===== src/rtl/cpu_defs_pkg.sv =====
// Shared CPU definitions: divider FSM states, widths and the divide-by-zero quotient.
package cpu_defs_pkg;

  localparam int DIV_WIDTH = 32;
  localparam int DIV_CNT_W = 5;

  localparam logic [DIV_WIDTH-1:0] DIV0_QUOT = {DIV_WIDTH{1'b1}};

  typedef enum logic [1:0] {
    IDLE = 2'd0,
    RUN  = 2'd1,
    DONE = 2'd2
  } div_state_e;

endpackage


===== src/rtl/div_step.sv =====
// One combinational restoring-division iteration: shift in the next dividend bit,
// trial-subtract the divisor and keep the difference when it is non-negative.
module div_step
  import cpu_defs_pkg::*;
#(
  parameter int WIDTH = DIV_WIDTH
) (
  input  logic [WIDTH-1:0] rem_i,
  input  logic [WIDTH-1:0] quo_i,
  input  logic [WIDTH-1:0] div_i,
  output logic [WIDTH-1:0] rem_o,
  output logic [WIDTH-1:0] quo_o
);

  logic [WIDTH:0] shifted_s;
  logic [WIDTH:0] trial_s;

  // rem < div always holds, so a non-negative trial never sets the top bit.
  always_comb begin
    shifted_s = {rem_i, quo_i[WIDTH-1]};
    trial_s   = shifted_s - {1'b0, div_i};
    if (trial_s[WIDTH]) begin
      rem_o = shifted_s[WIDTH-1:0];
      quo_o = {quo_i[WIDTH-2:0], 1'b0};
    end else begin
      rem_o = trial_s[WIDTH-1:0];
      quo_o = {quo_i[WIDTH-2:0], 1'b1};
    end
  end

endmodule


===== src/rtl/div_unit.sv =====
// Multi-cycle radix-2 restoring divider for DIV/DIVU; stalls the pipeline while
// running and produces {remainder, quotient} for hi/lo.
module div_unit
  import cpu_defs_pkg::*;
#(
  parameter int WIDTH = DIV_WIDTH,
  parameter int CNT_W = DIV_CNT_W
) (
  input  logic               clk,
  input  logic               rst,
  input  logic               start,
  input  logic               signed_div,
  input  logic [WIDTH-1:0]   a,
  input  logic [WIDTH-1:0]   b,
  input  logic               cancel,
  output logic               div_stall,
  output logic               valid,
  output logic [2*WIDTH-1:0] result
);

  div_state_e         state_q, state_d;
  logic [CNT_W-1:0]   cnt_q, cnt_d;
  logic [WIDTH-1:0]   rem_q, rem_d;
  logic [WIDTH-1:0]   quo_q, quo_d;
  logic [WIDTH-1:0]   div_q, div_d;
  logic               neg_quo_q, neg_quo_d;
  logic               neg_rem_q, neg_rem_d;
  logic [2*WIDTH-1:0] result_q, result_d;

  logic [WIDTH-1:0]   a_mag_s;
  logic [WIDTH-1:0]   b_mag_s;
  logic [WIDTH-1:0]   step_rem_s;
  logic [WIDTH-1:0]   step_quo_s;
  logic [WIDTH-1:0]   fix_rem_s;
  logic [WIDTH-1:0]   fix_quo_s;
  logic               b_zero_s;

  div_step #(.WIDTH(WIDTH)) u_step (
    .rem_i (rem_q),
    .quo_i (quo_q),
    .div_i (div_q),
    .rem_o (step_rem_s),
    .quo_o (step_quo_s)
  );

  always_comb begin
    a_mag_s   = (signed_div && a[WIDTH-1]) ? -a : a;
    b_mag_s   = (signed_div && b[WIDTH-1]) ? -b : b;
    b_zero_s  = (b == {WIDTH{1'b0}});
    fix_quo_s = neg_quo_q ? -step_quo_s : step_quo_s;
    fix_rem_s = neg_rem_q ? -step_rem_s : step_rem_s;
  end

  // Result is loaded on the edge into DONE so it is stable while valid is high.
  always_comb begin
    state_d   = state_q;
    cnt_d     = cnt_q;
    rem_d     = rem_q;
    quo_d     = quo_q;
    div_d     = div_q;
    neg_quo_d = neg_quo_q;
    neg_rem_d = neg_rem_q;
    result_d  = result_q;
    case (state_q)
      IDLE: begin
        if (start && !cancel) begin
          cnt_d     = {CNT_W{1'b0}};
          rem_d     = {WIDTH{1'b0}};
          neg_quo_d = signed_div & (a[WIDTH-1] ^ b[WIDTH-1]);
          neg_rem_d = signed_div & a[WIDTH-1];
          if (b_zero_s) begin
            quo_d    = a;
            div_d    = b;
            result_d = {a, DIV0_QUOT};
            state_d  = DONE;
          end else begin
            quo_d    = a_mag_s;
            div_d    = b_mag_s;
            state_d  = RUN;
          end
        end else begin
          state_d = IDLE;
        end
      end
      RUN: begin
        if (cancel) begin
          state_d = IDLE;
        end else begin
          rem_d = step_rem_s;
          quo_d = step_quo_s;
          if (cnt_q == CNT_W'(WIDTH - 1)) begin
            result_d = {fix_rem_s, fix_quo_s};
            state_d  = DONE;
          end else begin
            cnt_d = cnt_q + CNT_W'(1);
          end
        end
      end
      DONE: begin
        state_d = IDLE;
      end
      default: begin
        state_d = IDLE;
      end
    endcase
  end

  always_ff @(posedge clk) begin
    if (rst) begin
      state_q   <= IDLE;
      cnt_q     <= {CNT_W{1'b0}};
      rem_q     <= {WIDTH{1'b0}};
      quo_q     <= {WIDTH{1'b0}};
      div_q     <= {WIDTH{1'b0}};
      neg_quo_q <= 1'b0;
      neg_rem_q <= 1'b0;
      result_q  <= {(2*WIDTH){1'b0}};
    end else begin
      state_q   <= state_d;
      cnt_q     <= cnt_d;
      rem_q     <= rem_d;
      quo_q     <= quo_d;
      div_q     <= div_d;
      neg_quo_q <= neg_quo_d;
      neg_rem_q <= neg_rem_d;
      result_q  <= result_d;
    end
  end

  // Stall drops in DONE so the divide instruction leaves E in the valid cycle.
  always_comb begin
    div_stall = ((state_q == IDLE) && start && !cancel && !b_zero_s) || (state_q == RUN);
    valid     = (state_q == DONE) && !cancel;
    result    = result_q;
  end

endmodule


===== config.mk =====
export PLATFORM = asap7
export DESIGN_NAME = div_unit
export DESIGN_NICKNAME = d
export VERILOG_FILES = /design/src/rtl/cpu_defs_pkg.sv /design/src/rtl/div_step.sv /design/src/rtl/div_unit.sv
export SDC_FILE = /design/constraint.sdc
export NUM_CORES = 1
export LEC_CHECK = 0
export BUFFER_PORTS_ARGS = -buffer_cell BUFx2_ASAP7_75t_R
export CORE_UTILIZATION = 45
export CORNER = BC
export CTS_CLUSTER_DIAMETER = 50
export CTS_CLUSTER_SIZE = 40
export DETAILED_ROUTE_END_ITERATION = 6
export HOLD_SLACK_MARGIN = 6.0
export PLACE_DENSITY = 0.67
export SLEW_MARGIN = 20
export SYNTH_ARGS = -nofsm -noshare
export SYNTH_HDL_FRONTEND = slang
export SYNTH_HIERARCHICAL = 1
export SYNTH_MINIMUM_KEEP_SIZE = 0
export SYNTH_SLANG_ARGS = --single-unit

===== constraint.sdc =====
# times in ps, capacitances in fF
create_clock -name clk -period 620 [get_ports clk]
set_clock_uncertainty 15 [all_clocks]
set_input_delay 62 -clock clk [delete_from_list [all_inputs] [get_ports clk]]
set_output_delay 62 -clock clk [all_outputs]
set_load 3 [all_outputs]

### Word level (Yosys, flattened, before mapping)

Index checks and enable logic that the tools add are counted.

| storage, ports and cells | value |
|---|---|
| register bits | 169 |
| bits of input ports | 69 |
| output and inout port bits | 66 |
| word-level logic and storage cells | 71 |

| operators by class | value |
|---|---|
| add/sub/neg operators | 6 |
| eq/ne operators | 9 |
| mux-type cells | 28 |
| bitwise gates (word level) | 3 |
| reduce and logical (&&, ||, !) cells | 17 |

Operators with widths:

| operator | number |
|---|---|
| two-way mux 32 bit | 11 |
| two-way mux 64 bit | 4 |
| negator 32 bit | 4 |
| case mux 32 bit (2 select lines) | 2 |
| case mux 64 bit (2 select lines) | 1 |
| subtractor 33 x 32 -> 33 bit | 1 |
| logical NOT 32 bit | 1 |
| two-way mux 5 bit | 3 |
| inequality test 2 bit (second input constant) | 5 |
| case mux 5 bit (2 select lines) | 1 |
| two-way mux 2 bit | 4 |
| logical AND 1 bit | 7 |
| adder 5 x 1 -> 5 bit (second input constant) | 1 |
| equality test 5 bit (second input constant) | 1 |
| AND reduction 5 bit | 1 |
| case mux 2 bit (2 select lines) | 1 |
| AND reduction 4 bit | 1 |
| inequality test 3 bit (second input constant) | 1 |
| AND reduction 3 bit | 1 |
| AND 1 bit | 2 |
| equality test 2 x 1 -> 1 bit (second input constant) | 1 |
| equality test 2 bit (second input constant) | 1 |
| logical NOT 1 bit | 2 |
| logical NOT 2 bit | 1 |
| other kinds (5) | 5 |

### Logic depth before layout (Yosys ltp)

Gate-level depths: netlist (run 1).

| logic depth | value |
|---|---|
| depth after elaboration | 7 |
| depth in mapped cells | 22 |
| mapped depth without buffers | 18 |

### By module

Netlist (run 1), hierarchy kept.

By module, submodules not included:

| module | times used | cells each | area each (um^2) | seq. area each (um^2) |
|---|---|---|---|---|
| div_unit | 1 | 1303 | 160.380 | 49.280 |
| div_step | 1 | 484 | 51.832 | 0.000 |

### Worst setup path after synthesis (run 1)

Ideal clock, no wire load.

| timing path | value |
|---|---|
| kind | register to register |
| start | reg quo_q[31] |
| end | reg result_q[60], in the netlist result[60] |
| setup time | 15.3 ps |
| arrival | 476.1 ps |
| required time | 589.7 ps |
| slack | 113.7 ps |
| cell stages (with the launch flop) | 22 |
| buffers on the path | 3 |
| period minus slack after synthesis | 506.3 ps |
| cells stage by stage | DFFHQNx1 -> INVx1 -> INVx1 -> AND2x2 -> FAx1 -> MAJx2 -> OA211x2 -> OR3x1 -> AO21x1 -> BUFx3 -> AOI21x1 -> AO21x1 -> BUFx2 -> AND3x1 -> XNOR2x2 -> OR4x1 -> OR3x1 -> BUFx2 -> OR4x1 -> AND2x2 -> XOR2x2 -> AO221x2 |

| between the ends | value |
|---|---|
| cells in the longest elaborated chain, start to end | 7 |

RTL lines:

| what | line | source |
|---|---|---|
| start, declared | div_unit.sv:24 | `logic [WIDTH-1:0] quo_q, quo_d;` |
| start signal, assigned | div_unit.sv:113 | `quo_q <= {WIDTH{1'b0}};` |
| start signal, assigned | div_unit.sv:122 | `quo_q <= quo_d;` |
| subtractor 33 x 32 -> 33 bit | div_step.sv:21 | `trial_s = shifted_s - {1'b0, div_i};` |
| two-way mux 32 bit * | div_step.sv:22 | `if (trial_s[WIDTH]) begin` |
| named net step_rem_s[0] | div_unit.sv:32 | `logic [WIDTH-1:0] step_rem_s;` |
| negator 32 bit * | div_unit.sv:51 | `fix_rem_s = neg_rem_q ? -step_rem_s : step_rem_s;` |
| two-way mux 32 bit * | div_unit.sv:51 |  |
| two-way mux 64 bit * | div_unit.sv:91 | `if (cnt_q == CNT_W'(WIDTH - 1)) begin` |
| two-way mux 64 bit * | div_unit.sv:86 | `if (cancel) begin` |
| case mux 64 bit (2 select lines) * | div_unit.sv:64 | `case (state_q)` |
| end signal, assigned | div_unit.sv:117 | `result_q <= {(2*WIDTH){1'b0}};` |
| end signal, assigned | div_unit.sv:126 | `result_q <= result_d;` |
| end, declared | div_unit.sv:28 | `logic [2*WIDTH-1:0] result_q, result_d;` |

Mark *: on every way through the listed nets, which the timed path passes. The rest lies on a longest branch. The select of a mux whose other input is x is not followed.
A chain may end at the register's enable or synchronous reset.

### Worst setup path in the final report (run 1)

| timing path | value |
|---|---|
| start | reg quo_q[31] |
| end | reg result_q[55], in the netlist result[55] |

| between the ends | value |
|---|---|
| cells in the longest elaborated chain, start to end | 7 |

RTL lines:

| what | line |
|---|---|
| subtractor 33 x 32 -> 33 bit | div_step.sv:21 |
| two-way mux 32 bit | div_step.sv:22 |
| named net step_rem_s[14] | div_unit.sv:32 |
| negator 32 bit | div_unit.sv:51 |
| two-way mux 32 bit | div_unit.sv:51 |
| two-way mux 64 bit | div_unit.sv:91 |
| two-way mux 64 bit | div_unit.sv:86 |
| case mux 64 bit (2 select lines) | div_unit.sv:64 |

The timed path passes the listed nets, and every way through them passes these cells. The select of a mux whose other input is x is not followed.

==> reports/metrics.cfg, run 1 <==
[critical_path]
worstPathArrival_ps = 588
path_class = flip-flop to flip-flop
worstPathMaxFanout = 23
end_kind = flip-flop
start_kind = flip-flop
required_ps = 655

[yosys]
syn-num-nets = 1857
synth_flop_cell = DFFHQNx1
ys_seq_area_frac = 0.232
syn_avg_cell_area_um2 = 0.119
yosys-top-cells-count = 250 x INVx1, 169 x DFFHQNx1, 136 x BUFx2
async_reset_ff_frac = 0
synth-seq-cells = 169
synth.largest_area_cell = DFFHQNx1
syn_inst = 1787
ys_types = 44
synthesis.area_um2 = 212
yosysMostFrequentCell = INVx1
synth_area_leaders = DFFHQNx1 23%, XNOR2x2 9.4%, AND2x2 5.5%, INVx1 5.2%, OA21x2 5.0%
synth_top_area_frac = 0.232
ys_warn_count = 33

[drt]
wl_per_cell_um = 2.70
route.detailed.drc = 0
drt_pass1_iterations = 4
drt_iter0_markers = 472
num_vias = 16600
vias_per_cell = 8.41
wirelength_um = 5330
postRouteAntennaNets = 0

[timing]
min_period_ps = 553
rsz0062_at_grt = false
setup_viol_count_final = 0
worst_slew_pin_slew_ps = 210
drv_slew = 0
hold_viol = 0
max_freq_mhz = 1810
relSlewSlack = 0.345
fin_crit_sh = 0.892
setup_tns_ps = 0

[global_routing]
grt_use_total = 0.112
grt_pass1_wl_um = 8000
grt_pass1_vias = 14500
overflow = 0
grt_max_degree = 79

[die]
num_rows = 80
initial_core_util = 0.454
io_pins = 135
die_h_um = 23.7
core-area_um2 = 468
dieWidth_um = 23.7
fp.dieArea_um2 = 562

[clock_network]
clock-root-buffer = BUFx8
tritoncts = done
numCtsBuffers = 17
clk_pin_slew_ps = 11
cts_htree_levels = 4
cts_setup_buffers = 0
cts_buffer_depth = 2
numClockSinks = 169
clock_latency_ps = 63
postCtsResizedCells = 0

[layout]
fin_nets = 1872
diodes = 0
layout-drive-gt1-share = 0.410
area_delta_synth_final_pct = 5.59
fillCellCount = 2462

[power]
p_total_mw = 1.38
p_per_area_mw_per_mm2 = 6160
p_leak_nw = 163
peakVddDrop_v = 0.00422

[place]
gp_congestion = 0.596
dp_hpwl_um = 4060
port_buffers = 134

[outcome]
status = completed

[flow_run]
drv_cap = 0

[hold_path]
hold_class = input port to flip-flop

## through the flow
step	worst slack, ps	cell area (um^2)	cells	utilization	hold WS (ps)
3_3_place_gp	77.7	216	1942	0.462	20.7
2_1_floorplan	114	212	1787	-	19.5
3_5_place_dp	72.9	216	1942	0.462	20.8
6_report	66.9	224	1974	0.479	9.24
4_1_cts	72.8	224	1974	0.479	8.34
5_1_grt	56.9	224	1974	0.479	6.98
## cells in the final DEF (no fill, tap or decap), drive strengths merged
cell type / count
AND2: 134
AND3: 57
AND4: 20
AND5: 5
AO21: 92
AO211: 2
AO22: 2
AO221: 32
AO222: 1
AO31: 4
AO32: 52
AOI21: 33
AOI211: 17
AOI22: 1
AOI221: 34
BUF: 170
CKINVDC: 1
DFFHQN: 169
FA: 1
INV: 255
MAJ: 23
NAND2: 55
NAND3: 6
NOR2: 37
NOR3: 3
OA21: 104
OA211: 82
OA22: 1
OA221: 1
OA31: 13
OAI21: 20
OAI22: 1
OR2: 32
OR3: 109
OR4: 57
OR5: 15
XNOR2: 137
XOR2: 36
## path summary, 6_finish.rpt
check	startpoint	to	slack [ps]	depth (start not counted)
setup / recovery	quo_q[31]$_SDFFE_PP0P_	result[55]$_SDFFE_PP0P_	67	18
hold / removal	b[13]	div_q[13]$_SDFFE_PP0P_	9	3
setup reg to reg	quo_q[31]$_SDFFE_PP0P_	result[55]$_SDFFE_PP0P_	67	18
hold reg to reg	div_q[10]$_SDFFE_PP0P_	div_q[10]$_SDFFE_PP0P_	22	1
## registers in the layout, indices dropped and copies added (netlist names)
register   flops
result        64
quo_q         32
state_q        2
cnt_q          5
div_q         32
rem_q         32
neg_quo_q      1
neg_rem_q      1
## cell families after synthesis
logic type	Yosys count	share of synthesized area
simple gates	530	0.230
compound gates	492	0.285
buf+inv	399	0.106
xor+xnor	173	0.132
flops	169	0.232
fa+ha+maj	24	0.0152
## metal layers
| metal | wire length, um | vias to the layer above | part of all wire | GRT usage |
|---|---|---|---|---|
| M1 | - | 6254 | - | - |
| M2 | 2100 | 9248 | 0.39 | 0.269 |
| M3 | 2640 | 988 | 0.50 | 0.230 |
| M4 | 475 | 108 | 0.089 | 0.0225 |
| M5 | 111 | 2 | 0.021 | 0.0205 |
| M6 | 0 | 2 | 0 | 0 |
| M7 | 0 | - | 0 | 0 |
## power breakdown
group | leakage (nW) | total, mW | internal [mW] | switching [mW]
registers | 27.7 | 0.446 | 0.437 | 0.00908
logic | 128 | 0.405 | 0.200 | 0.205
clock network | 7.62 | 0.529 | 0.339 | 0.190
## critical path, stage by stage, from the launching register on
cell and delay, ps:
DFFHQNx1 36, INVx1 14, INVx1 13, AND2x2 17
FAx1 18, MAJx2 26, OA211x2 22, OR3x1 25
AO21x1 33, AOI21x1 23, AOI21x1 51, OR3x1 39
XNOR2x1 25, OR4x1 50, OR4x1 31, OR5x1 35
OAI21x1 11, XNOR2x2 25, AO221x2 23
## repair_timing
action | CTS | global route
hold endpoints to repair | 1 | 0
hold buffers | 1 | 0
endpoints found under the setup margin | 0 | 0
## layout make-up
type,instances,area [um^2],share of cell area
clock buffer,25,7.23,0.0323
clock inverter,6,0.729,0.00325
inverter,250,10.9,0.0489
multi-input combinational,1219,140,0.627
sequential,169,49.3,0.220
tap,160,4.67,0.0208
timing repair buffer,145,10.7,0.0478
No activity file was read; power rests on OpenSTA's default activity.
==> run 2: changes to the inputs <==
Settings changed: BUFFER_PORTS_ARGS -buffer_cell BUFx2_ASAP7_75t_R to unset, DONT_BUFFER_PORTS set to 1, PLACE_DENSITY 0.67 to 0.64.
==> run 2 against run 1 <==
  * Hold slack gained 1.4 ps
  * Sequential power is essentially flat
  * Fmax is 2.3% lower
  * Non-clock buffer count is 64 lower
  * Flip-flop and latch count unchanged
  * Routed wire length is 4.1% higher
  * Global-route usage increased by 0.52 points
  * Clock power down 3%
  * Critical path type unchanged
  * Largest power group unchanged
==> reports/metrics.cfg, run 2 (synthesis results as in run 1) <==
[die]
fp.dieArea_um2 = 562  ; unchanged
core-area_um2 = 468  ; unchanged
num_rows = 80  ; unchanged
initial_core_util = 0.454  ; unchanged
dieWidth_um = 23.7  ; unchanged
io_pins = 135  ; unchanged
die_h_um = 23.7  ; unchanged

[power]
clkPwrFrac = 0.380  ; -0.003
p_int_uw = 957  ; -2.0%
swShare = 0.294  ; +0.00192
power.switching_uw = 399  ; -1.1%
p_comb_frac = 0.291  ; -0.003
seqPwrFrac = 0.329  ; +0.006
p_leak_nw = 159  ; -2.7%
p_per_area_mw_per_mm2 = 6190  ; +0.46%
peakVddDrop_v = 0.00390  ; -7.5%

[critical_path]
r2r_setup_slack_ps = 54  ; -13 ps
worstPathArrival_ps = 605  ; +16 ps
slowest_stage = OR4x1
path_cells = INVx1, INVx1, AND2x2, FAx1, MAJx2, OA211x2, OR3x1, AO21x1, AOI21x1, AOI21x1, OR3x1, XNOR2x1, OR4x1, OR4x1, OR5x1, OAI21x1, XNOR2x2, AO221x2, BUFx2
max_stage_delay_ps = 51  ; about the same
regToRegEndpoint = result[55]$_SDFFE_PP0P_
path_class = flip-flop to flip-flop
end_kind = flip-flop
worstPathMaxFanout = 23  ; unchanged
r2r_start = quo_q[31]$_SDFFE_PP0P_
start_kind = flip-flop
ff2ff_path_depth = 19  ; +1
required_ps = 659  ; +3 ps

[hold_path]
hold_class = input port to flip-flop
whs_path_depth = 3  ; unchanged
min_from = b[10]
hold_end = div_q[11]$_SDFFE_PP0P_

[timing]
max_freq_mhz = 1770  ; -2.3%
worst_slew_pin_slew_ps = 222  ; +12.6 ps
drv_slew = 0  ; unchanged
setup_slack_ps = 53.8  ; -13.1 ps
hold_viol = 0  ; unchanged
relSlewSlack = 0.305  ; -0.0394
setup_tns_ps = 0  ; unchanged
min_period_ps = 566  ; +13.1 ps
setup_viol_count_final = 0  ; unchanged
fin_crit_sh = 0.913  ; +0.0211
rsz0062_at_grt = false

[drt]
postRouteAntennaNets = 0  ; unchanged
wirelength_um = 5550  ; +4.1%
route.detailed.drc = 0  ; unchanged
drt_pass1_iterations = 4  ; unchanged
drt_iter0_markers = 495  ; +4.9%
wl_per_cell_um = 2.91  ; +7.6%
vias_per_cell = 8.59  ; +2.1%
num_vias = 16400  ; -1.1%

[place]
gp_congestion = 0.588  ; -1.4%
dp_hpwl_um = 4050  ; -0.10%
port_buffers = 0  ; -100%
dp.cells = 1806  ; -7.0%
pre_cts_slack_ps = 71.3  ; -1.60 ps

[clock_network]
cts_htree_levels = 4  ; unchanged
numCtsBuffers = 17  ; unchanged
cts_buffer_depth = 2  ; unchanged
tritoncts = done
cts_setup_buffers = 0  ; unchanged
numClockSinks = 169  ; unchanged
clk_pin_slew_ps = 10  ; about the same
clock_latency_ps = 66  ; +2 ps
clock-root-buffer = BUFx8

[layout]
largest_reg_flops = 64  ; unchanged
fin_cells = 1911  ; -3.2%
fillCellCount = 2391  ; -2.9%
area_delta_synth_final_pct = 3.28
diodes = 0  ; unchanged
layout-drive-gt1-share = 0.388  ; -0.0212
fin_nets = 1808  ; -3.4%
layout_commonest_cell = INVx1
layout_common_cells = 249 x INVx1, 169 x DFFHQNx1, 134 x AND2x2, 125 x XNOR2x2, 109 x OR3x1

[global_routing]
grt_use_total = 0.117  ; +0.00523
grt_pass1_wl_um = 8180  ; +2.3%
grt_max_degree = 82  ; +3.8%
grt_pass1_vias = 14200  ; -2.2%
overflow = 0  ; unchanged

[flow_run]
drv_cap = 0  ; unchanged

[outcome]
status = completed

run 2: power by group through the flow:
stage / logic (mW) / registers, mW / clock network [mW]
3_3_place_gp: 0.372 / 0.458 / 0
5_1_grt: 0.408 / 0.446 / 0.534
4_1_cts: 0.391 / 0.446 / 0.517
6_report: 0.395 / 0.446 / 0.515
3_5_place_dp: 0.374 / 0.458 / 0
2_1_floorplan: 0.357 / 0.456 / 0
run 2: timing repair:
item / CTS / global route
hold buffers: 65 / 8
endpoints found under the hold margin: 82 / 8
gates resized for setup: 0 / 0
run 2: critical path, delay by kind of cell (launching register included):
family / cells / cell delay (ps)
AND/OR/NAND/NOR: 6 / 197
XOR/XNOR: 2 / 53
adder cells (fa/ha/maj): 2 / 44
buffers and inverters: 3 / 42
flip-flops: 1 / 36
AO/OA/AOI/OAI: 6 / 163
run 2: area by class of cell:
cell class,count,area (um^2),share of cell area
Sequential cell,169,49.3,0.225
Inverter,250,10.9,0.0500
Multi-Input combinational cell,1219,140,0.641
Timing Repair Buffer,81,6.08,0.0277
Clock inverter,6,0.802,0.00366
Clock buffer,26,6.90,0.0315
Tap cell,160,4.67,0.0213
run 2: worst max-delay path by stage:
stage | cells past startpoint | from | endpoint | slack [ps]
3_3_place_gp | 19 | quo_q[31]$_SDFFE_PP0P_ | result[60]$_SDFFE_PP0P_ | 75
2_1_floorplan | 21 | quo_q[31]$_SDFFE_PP0P_ | result[60]$_SDFFE_PP0P_ | 114
6_report | 19 | quo_q[31]$_SDFFE_PP0P_ | result[55]$_SDFFE_PP0P_ | 54
3_5_place_dp | 19 | quo_q[31]$_SDFFE_PP0P_ | result[60]$_SDFFE_PP0P_ | 71
4_1_cts | 19 | quo_q[31]$_SDFFE_PP0P_ | result[55]$_SDFFE_PP0P_ | 58
5_1_grt | 19 | quo_q[31]$_SDFFE_PP0P_ | result[55]$_SDFFE_PP0P_ | 39
run 2: routing by layer:
metal / share of wire / GRT usage / up-vias / routed length (um)
M1: - / - / 6129 / -
M2: 0.38 / 0.273 / 9118 / 2110
M3: 0.49 / 0.234 / 1043 / 2700
M4: 0.11 / 0.0371 / 123 / 603
M5: 0.024 / 0.0259 / 4 / 134
M6: 0.0011 / 0 / 0 / 6
M7: 0 / 0 / - / 0
run 2: metrics by stage:
step | power, mW | hold slack (ps) | util | area (um^2)
2_1_floorplan | 0.813 | 19.5 | - | 212
3_3_place_gp | 0.830 | 20.5 | 0.441 | 206
3_5_place_dp | 0.832 | 20.2 | 0.441 | 206
4_1_cts | 1.35 | 6.06 | 0.467 | 219
5_1_grt | 1.39 | 6.12 | 0.469 | 219
6_report | 1.36 | 10.7 | 0.469 | 219
==> run 3: changes to the inputs <==
Clock period 620 ps to 610 ps, I/O delays scaled along.
==> run 3 against run 2 <==
  * Register-to-register slack improved by 12 ps
  * Flip-flop and latch count did not move
  * Routed wire length fell by 0.11%
  * Setup slack improved by 12 ps
  * Via count fell by 0.51%
  * Critical path depth did not move
==> reports/metrics.cfg, run 3 (synthesis results as in run 1) <==
[clock_network]
numClockSinks = 169  ; unchanged
cts_buffer_depth = 2  ; unchanged
numCtsBuffers = 17  ; unchanged
clk_pin_slew_ps = 11  ; about the same
clock-root-buffer = BUFx8
postCtsResizedCells = 0  ; unchanged
cts_htree_levels = 4  ; unchanged
tritoncts = done
cts_setup_buffers = 0  ; unchanged
clock_latency_ps = 63  ; -3 ps

[die]
dieWidth_um = 23.7  ; unchanged
io_pins = 135  ; unchanged
num_rows = 80  ; unchanged
die_h_um = 23.7  ; unchanged
fp.dieArea_um2 = 562  ; unchanged
core-area_um2 = 468  ; unchanged
initial_core_util = 0.454  ; unchanged

[critical_path]
cp-startpoint = quo_q[31]$_SDFFE_PP0P_
r2r_start = quo_q[31]$_SDFFE_PP0P_
path_class = flip-flop to flip-flop
r2r_setup_slack_ps = 66  ; +12 ps
required_ps = 648  ; -11 ps
start_kind = flip-flop
regToRegEndpoint = result[58]$_SDFFE_PP0P_
crit_end = result[58]$_SDFFE_PP0P_
worstPathMaxFanout = 18  ; -22%
end_kind = flip-flop
worstPathArrival_ps = 582  ; -23 ps
ff2ff_path_depth = 19  ; unchanged

[drt]
wl_per_cell_um = 2.90  ; -0.32%
postRouteAntennaNets = 0  ; unchanged
vias_per_cell = 8.53  ; -0.71%
drt_pass1_iterations = 4  ; unchanged
route.detailed.drc = 0  ; unchanged
num_vias = 16300  ; -0.51%
wirelength_um = 5550  ; -0.11%
drt_iter0_markers = 386  ; -22%

[global_routing]
grt_pass1_wl_um = 8230  ; +0.62%
grt_max_degree = 80  ; -2.4%
grt_use_total = 0.118  ; +0.000818
grt_pass1_vias = 14400  ; +1.1%
overflow = 0  ; unchanged

[hold_path]
hold_class = input port to flip-flop

[timing]
relSlewSlack = 0.219  ; -0.0864
worst_slew_pin_slew_ps = 250  ; +27.7 ps
setup_viol_count_final = 0  ; unchanged
hold_slack_ps = 10.5  ; -0.144 ps
rsz0062_at_grt = false
hold_viol = 0  ; unchanged
min_period_ps = 544  ; -21.8 ps
fin_crit_sh = 0.892  ; -0.0207
drv_slew = 0  ; unchanged
setup_tns_ps = 0  ; unchanged
max_freq_mhz = 1840  ; +4.0%

[layout]
fin_nets = 1812  ; +0.22%
layout-drive-gt1-share = 0.390  ; +0.00139
diodes = 0  ; unchanged
layout_commonest_cell = INVx1
largest_reg_flops = 64  ; unchanged
area_delta_synth_final_pct = 3.74
layout_common_cells = 249 x INVx1, 169 x DFFHQNx1, 134 x AND2x2, 125 x XNOR2x2, 109 x OR3x1
fillCellCount = 2341  ; -2.1%

[flow_run]
drv_cap = 0  ; unchanged

[power]
p_per_area_mw_per_mm2 = 6380  ; +3.0%
p_leak_nw = 159  ; +0.50%
peakVddDrop_v = 0.00388  ; -0.56%

[outcome]
status = completed

[place]
dp_hpwl_um = 4070  ; +0.38%
gp_congestion = 0.599  ; +1.8%
port_buffers = 0  ; unchanged

run 3: timing repair:
| item | CTS | global route |
|---|---|---|
| hold buffers | 71 | 4 |
| hold endpoints to repair | 90 | 4 |
| endpoints found under the setup margin | 0 | 0 |
run 3: final cells by class:
cell class                      count  area [um^2]  share of cell area
Timing Repair Buffer               85         6.40              0.0291
Clock inverter                      7         1.18             0.00536
Sequential cell                   169         49.3               0.224
Clock buffer                       25         7.19              0.0326
Tap cell                          160         4.67              0.0212
Multi-Input combinational cell   1219          140               0.638
Inverter                          250         10.9              0.0497
run 3: how the worst min path moves through the flow:
stage,start,endpoint,slack [ps],cells past startpoint
2_1_floorplan,div_q[10]$_SDFFE_PP0P_,div_q[10]$_SDFFE_PP0P_,19,1
3_3_place_gp,div_q[10]$_SDFFE_PP0P_,div_q[10]$_SDFFE_PP0P_,21,1
3_5_place_dp,div_q[10]$_SDFFE_PP0P_,div_q[10]$_SDFFE_PP0P_,20,1
4_1_cts,a[15],quo_q[15]$_SDFFE_PP0P_,6,3
5_1_grt,signed_div,neg_rem_q$_SDFFE_PP0P_,6,2
6_report,a[10],result[42]$_SDFFE_PP0P_,11,2
run 3: metal layers:
| metal | routed length (um) | GRT usage | up-vias | part of all wire |
|---|---|---|---|---|
| M6 | 1 | 0 | 2 | 0.00018 |
| M5 | 203 | 0.0354 | 4 | 0.037 |
| M2 | 2080 | 0.276 | 8980 | 0.37 |
| M1 | - | - | 6135 | - |
| M7 | 0 | 0 | - | 0 |
| M3 | 2650 | 0.232 | 1073 | 0.48 |
| M4 | 609 | 0.0325 | 140 | 0.11 |
run 3: per-stage QoR:
step	area, um^2	power, mW	cells	setup slack [ps]	utilization
floorplan	212	0.827	1787	104	-
global placement	206	0.844	1808	75.3	0.441
detailed placement	206	0.845	1808	71.2	0.441
CTS	220	1.40	1911	67.3	0.470
global route	220	1.44	1915	49.4	0.471
finish	220	1.40	1915	65.6	0.471
run 3: power breakdown:
part           switching, mW  internal (mW)
Combinational          0.200          0.202
Sequential           0.00915          0.444
Clock                  0.202          0.347
Total                  0.411          0.993
run 3: worst max-delay path: stages, from the launching register on:
cell      delay [ps]
DFFHQNx1          36
INVx1             14
INVx1             14
AND2x2            18
FAx1              18
MAJx2             26
OA211x2           22
OR3x1             25
AO21x1            34
AOI21x1           24
AOI21x1           43
BUFx3             31
OR3x1             24
XNOR2x1           30
OR4x1             39
OR4x1             36
OA21x2            21
XOR2x2            24
AO221x2           22
BUFx2             13
